**src/rtl/hdma_controller.sv**
```systemverilog
// CGB VRAM DMA engine: general-purpose and HBlank block copies into VRAM.
// Bus master toward the memory arbiter; reports progress through FF55.
module hdma_controller #(
  parameter int          BLOCK_BYTES = 16,
  parameter logic [15:0] VRAM_BASE   = 16'h8000
) (
  input  logic        clk4_2,
  input  logic        reset_n,
  input  logic        DMA_start,
  input  logic [7:0]  HDMA1,
  input  logic [7:0]  HDMA2,
  input  logic [7:0]  HDMA3,
  input  logic [7:0]  HDMA4,
  input  logic [7:0]  HDMA5,
  input  logic [1:0]  STAT_mode,
  input  logic        lcd_on,
  input  logic [7:0]  dma_rdata,
  output logic [15:0] dma_addr,
  output logic        dma_read,
  output logic        dma_write,
  output logic [7:0]  dma_wdata,
  output logic        dma_active,
  output logic        GDMA_finished,
  output logic [7:0]  hdma_status
);

  typedef enum logic [2:0] {
    IDLE, READ, WRITE, HB_WAIT, HB_ARM
  } state_t;

  localparam logic [3:0] LAST = 4'(BLOCK_BYTES - 1);

  state_t      state;
  logic [15:0] src;
  logic [12:0] dst_off;
  logic [7:0]  blocks_left;
  logic        mode;
  logic [3:0]  byte_cnt;

  logic cancel;
  logic in_hblank;
  logic unused_bits;

  assign cancel      = DMA_start && !HDMA5[7];
  assign in_hblank   = (STAT_mode == 2'b00) && lcd_on;
  assign unused_bits = ^{HDMA2[3:0], HDMA3[7:5], HDMA4[3:0]};

  always_ff @(posedge clk4_2 or negedge reset_n) begin
    if (!reset_n) begin
      state         <= IDLE;
      src           <= '0;
      dst_off       <= '0;
      blocks_left   <= '0;
      mode          <= 1'b0;
      byte_cnt      <= '0;
      dma_addr      <= '0;
      dma_read      <= 1'b0;
      dma_write     <= 1'b0;
      dma_wdata     <= '0;
      dma_active    <= 1'b0;
      GDMA_finished <= 1'b0;
      hdma_status   <= 8'hFF;
    end else begin
      dma_read      <= 1'b0;
      dma_write     <= 1'b0;
      dma_active    <= 1'b0;
      GDMA_finished <= 1'b0;
      unique case (state)
        IDLE: begin
          if (DMA_start) begin
            src         <= {HDMA1, HDMA2[7:4], 4'h0};
            dst_off     <= {HDMA3[4:0], HDMA4[7:4], 4'h0};
            blocks_left <= {1'b0, HDMA5[6:0]} + 8'd1;
            mode        <= HDMA5[7];
            byte_cnt    <= '0;
            hdma_status <= {1'b0, HDMA5[6:0]};
            if (HDMA5[7]) begin
              state <= HB_ARM;
            end else begin
              state      <= READ;
              dma_read   <= 1'b1;
              dma_active <= 1'b1;
              dma_addr   <= {HDMA1, HDMA2[7:4], 4'h0};
            end
          end
        end
        HB_ARM: begin
          if (cancel) begin
            state       <= IDLE;
            hdma_status <= {1'b1, blocks_left[6:0] - 7'd1};
          end else if (!in_hblank) begin
            state <= HB_WAIT;
          end
        end
        HB_WAIT: begin
          if (cancel) begin
            state       <= IDLE;
            hdma_status <= {1'b1, blocks_left[6:0] - 7'd1};
          end else if (in_hblank) begin
            state      <= READ;
            dma_read   <= 1'b1;
            dma_active <= 1'b1;
            dma_addr   <= src;
          end
        end
        READ: begin
          state      <= WRITE;
          dma_wdata  <= dma_rdata;
          dma_write  <= 1'b1;
          dma_active <= 1'b1;
          dma_addr   <= VRAM_BASE | {3'b000, dst_off};
        end
        WRITE: begin
          src      <= src + 16'd1;
          dst_off  <= dst_off + 13'd1;
          byte_cnt <= byte_cnt + 4'd1;
          if (byte_cnt == LAST) begin
            blocks_left <= blocks_left - 8'd1;
            if (blocks_left == 8'd1) begin
              state         <= IDLE;
              GDMA_finished <= 1'b1;
              hdma_status   <= 8'hFF;
            end else begin
              hdma_status <= {1'b0, blocks_left[6:0] - 7'd2};
              if (mode) begin
                state <= HB_ARM;
              end else begin
                state      <= READ;
                dma_read   <= 1'b1;
                dma_active <= 1'b1;
                dma_addr   <= src + 16'd1;
              end
            end
          end else begin
            state      <= READ;
            dma_read   <= 1'b1;
            dma_active <= 1'b1;
            dma_addr   <= src + 16'd1;
          end
        end
        default: state <= IDLE;
      endcase
    end
  end

endmodule

```
**config.mk**
```make
export PLATFORM = ihp-sg13g2
export DESIGN_NAME = hdma_controller
export DESIGN_NICKNAME = d
export VERILOG_FILES = /design/src/rtl/hdma_controller.sv
export SDC_FILE = /design/constraint.sdc
export NUM_CORES = 1
export LEC_CHECK = 0
export BUFFER_PORTS_ARGS = -buffer_cell sg13g2_buf_2
export CAP_MARGIN = 5
export CORE_UTILIZATION = 53
export DETAILED_ROUTE_END_ITERATION = 7
export MAX_ROUTING_LAYER = Metal4
export PLACE_DENSITY = 0.76
export SLEW_MARGIN = 20
export SYNTH_ARGS = -nofsm -noshare
export SYNTH_HDL_FRONTEND = slang
export SYNTH_SLANG_ARGS = --single-unit
export TNS_END_PERCENT = 5
```
**constraint.sdc**
```tcl
create_clock -name clk4_2 -period 1.4 [get_ports clk4_2]
set_input_delay 0.42 -clock clk4_2 [delete_from_list [all_inputs] [get_ports clk4_2]]
set_output_delay 0.42 -clock clk4_2 [all_outputs]
set_load 0.05 [all_outputs]
```
==> run metrics <==
Req. time, crit path 1.62 ns; via count 5179; DRT iter0 DRCs 323; Switching Fraction 36.65%; post-synthesis cell count 632; Buf/Inv on CP 0; Port Buf Inserts 78; worst skew pair latency 0.33 ns; Setup CP Type register to register; Avg Inst Size Synth 15.24 um2; # setup viols final 0; Num CTS Buffers 17; CP max-delay cell nand4_1; initial antenna violation count 0; status finished with violations; Clk pwr share 12.1%; P per Cell Area 1141 nW/um2; Lkg Pwr 478.0 nW; gpl congestion 0.5875; dpl ws -0.02017 ns; Top Family by Delay on Critical Path simple AND/OR/NAND/NOR gates; hold path start dma_rdata[3]; setup ws final 0.04634 ns; clk root buf buf_4; largest net degree at the start of global routing 17; Worst VDD drop 14.73 mV; Pwr Total 0.01271 W; Placed Instances 761; CP Depth 5; clk sink count 81; die area 28840 um2; failing checks fanout limit; post-layout util 62.65%; synthesis-to-layout area growth 15.63%; Inserted Diodes 0; row cnt 35; r2r setup slk 0.05 ns; Hold Crit Class input pin to register; #FFs+latches synth 81; max-fanout violation count 1; I/O pin count 90; CTS clock-pin slew for the worst setup and hold paths 0.04 ns; H-tree depth 4; drt total wl 20330 um; clock skew 0.003204 ns; Reg power frac 40.3%; DR pass1 iterations 5; internal power 0.008053 W; CTS tree done; share of cells above drive strength 1 17.38%; Worst Setup EP dma_addr[12]; synth warn 1; first-pass GRT wire length 32350 um; core area 17780 um2; post-synthesis sequential area ratio 41.19%; RSZ-0062 raised after global routing true; Post-DRT Antenna Nets 0; Final Cycle Share 96.69%; Longest Clk Path Bufs 2; CTS Hold Buffers Added 0; dpl hpwl 15960 um; # Taps 0; Non-Filler Instances 794; Cell Area, Synth 9634 um2; vias in the first global route 5122; die height 169.8 um; Tmin final 1.354 ns; Max Cap Viol 0; gr usage total 13.26%; Combinational Power Share 47.6%; max_slew headroom 85.49%; CP most frequent cell nand4_1; Synth cell types 35; die span in x 169.8 um; Worst setup startpoint src[10]; Max Slew Vio Count 0; largest fanout on the critical path 6; fmax 0.7387 GHz; Crit. End Element register; vias per cell 6.523; final net count 835; Starting Density 54.18%; drt wl/cell 25.60 um; sw power 0.004659 W; Syn Nets 686; final hold vios 0; reg2reg end dma_addr[12]; Max stage delay on crit path 0.34 ns; cells along the critical path nand4_1 -> nor3_2 -> nand4_1 -> nand3_1 -> mux2_2; total grt overflow 0; type of origin of the critical path register; worst r2r path cells 5; # DRC 0; Crit path arrival time 1.57 ns; r2r startpoint src[10]; Worst-Margin Slew 0.3638 ns
-- state kept, by name (all words and copies together) (netlist names) --
signal         count
src               16
byte_cnt           4
mode               1
dma_active         1
blocks_left        8
hdma_status        8
dst_off           13
dma_read           1
state              3
GDMA_finished      1
dma_addr          16
dma_wdata          8
dma_write          1
-- layer usage --
layer	vias up	GRT usage [%]	routed length, um
Metal4	0	0.3797	1151
Metal1	2602	-	-
Metal3	220	14.26	8673
Metal2	2357	24.82	10500
Metal5	-	-	0
-- per-stage QoR --
step	setup TNS, ns	instance area (um2)	hold WS (ns)
finish	0	11140	0.2776
global route	-0.2755	11140	0.2394
CTS	0	11090	0.2580
detailed placement	-0.05629	10620	0.2803
global placement	-0.007951	10620	0.2711
floorplan	-0.06362	9634	0.2624
-- Yosys cell counts (all sizes together) --
cell type / count / area [um2]
buf: 67 / 696.7
xnor2: 15 / 217.7
nand2b: 29 / 263.1
xor2: 3 / 43.55
or2: 6 / 54.43
or3: 2 / 27.22
nand2: 29 / 210.5
a22oi: 23 / 249.5
and3: 7 / 88.91
nor3: 15 / 143.3
a221oi: 15 / 217.7
or4: 3 / 45.36
mux2: 38 / 700.4
a21o: 12 / 152.4
nand3: 23 / 208.7
inv: 28 / 152.4
nand3b: 18 / 228.6
nand4: 12 / 130.6
and2: 10 / 90.72
dfrbpq: 81 / 3968
nor2b: 9 / 81.65
nor2: 43 / 315.7
nor4: 7 / 76.20
and4: 5 / 72.58
a21oi: 53 / 480.8
o21ai: 79 / 716.7
-- cells in the final DEF, fill, tap and decap left out, drive strengths merged, types with 9 or more instances in the layout --
cell / instances
mux2: 38
nor3: 15
o21ai: 79
nand2b: 29
nand2: 29
and2: 10
a22oi: 23
nor2: 43
a221oi: 15
xnor2: 15
buf: 214
a21oi: 53
nand4: 12
a21o: 12
dfrbpq: 81
inv: 43
nor2b: 9
nand3b: 18
nand3: 23
-- area by class of cell --
class,instances,area [um2]
fill,937,6641
timing repair buffer,197,1695
clock inverter,15,81.65
sequential,81,3970
multi-input combinational,456,4850
inverter,28,152.4
clock buffer,17,391.9
-- cells by family after synthesis --
kind of cell	Yosys count	synth area share, %
buffers and inverters	95	8.814
XOR/XNOR	18	2.712
AND/OR/NAND/NOR	218	21.15
AO/OA/AOI/OAI	182	18.86
multiplexers	38	7.270
flip-flops	81	41.19
-- power groups by stage --
stage	clock network, W	registers [W]	logic (W)
global route	0.00166	0.00521	0.00659
CTS	0.00157	0.00511	0.00600
floorplan	0	0.00550	0.00409
global placement	0	0.00512	0.00580
detailed placement	0	0.00515	0.00595
finish	0.00154	0.00512	0.00605
-- what timing repair did --
| item | CTS | global route |
|---|---|---|
| resized for setup | 0 | 7 |
| setup endpoints to repair | 0 | 23 |
| setup buffers | 0 | 1 |
| endpoints found under the hold margin | 0 | 0 |
-- how the worst min path moves through the flow --
stage	cells after the start	endpoint	slack, ns
2_1_floorplan	2	hdma_status[4]	0.26
3_5_place_dp	2	hdma_status[7]	0.28
5_1_grt	2	dma_wdata[3]	0.24
4_1_cts	2	dma_wdata[3]	0.26
6_report	2	dma_wdata[3]	0.28
3_3_place_gp	2	hdma_status[4]	0.27
Power figures use the tool's default switching activity.
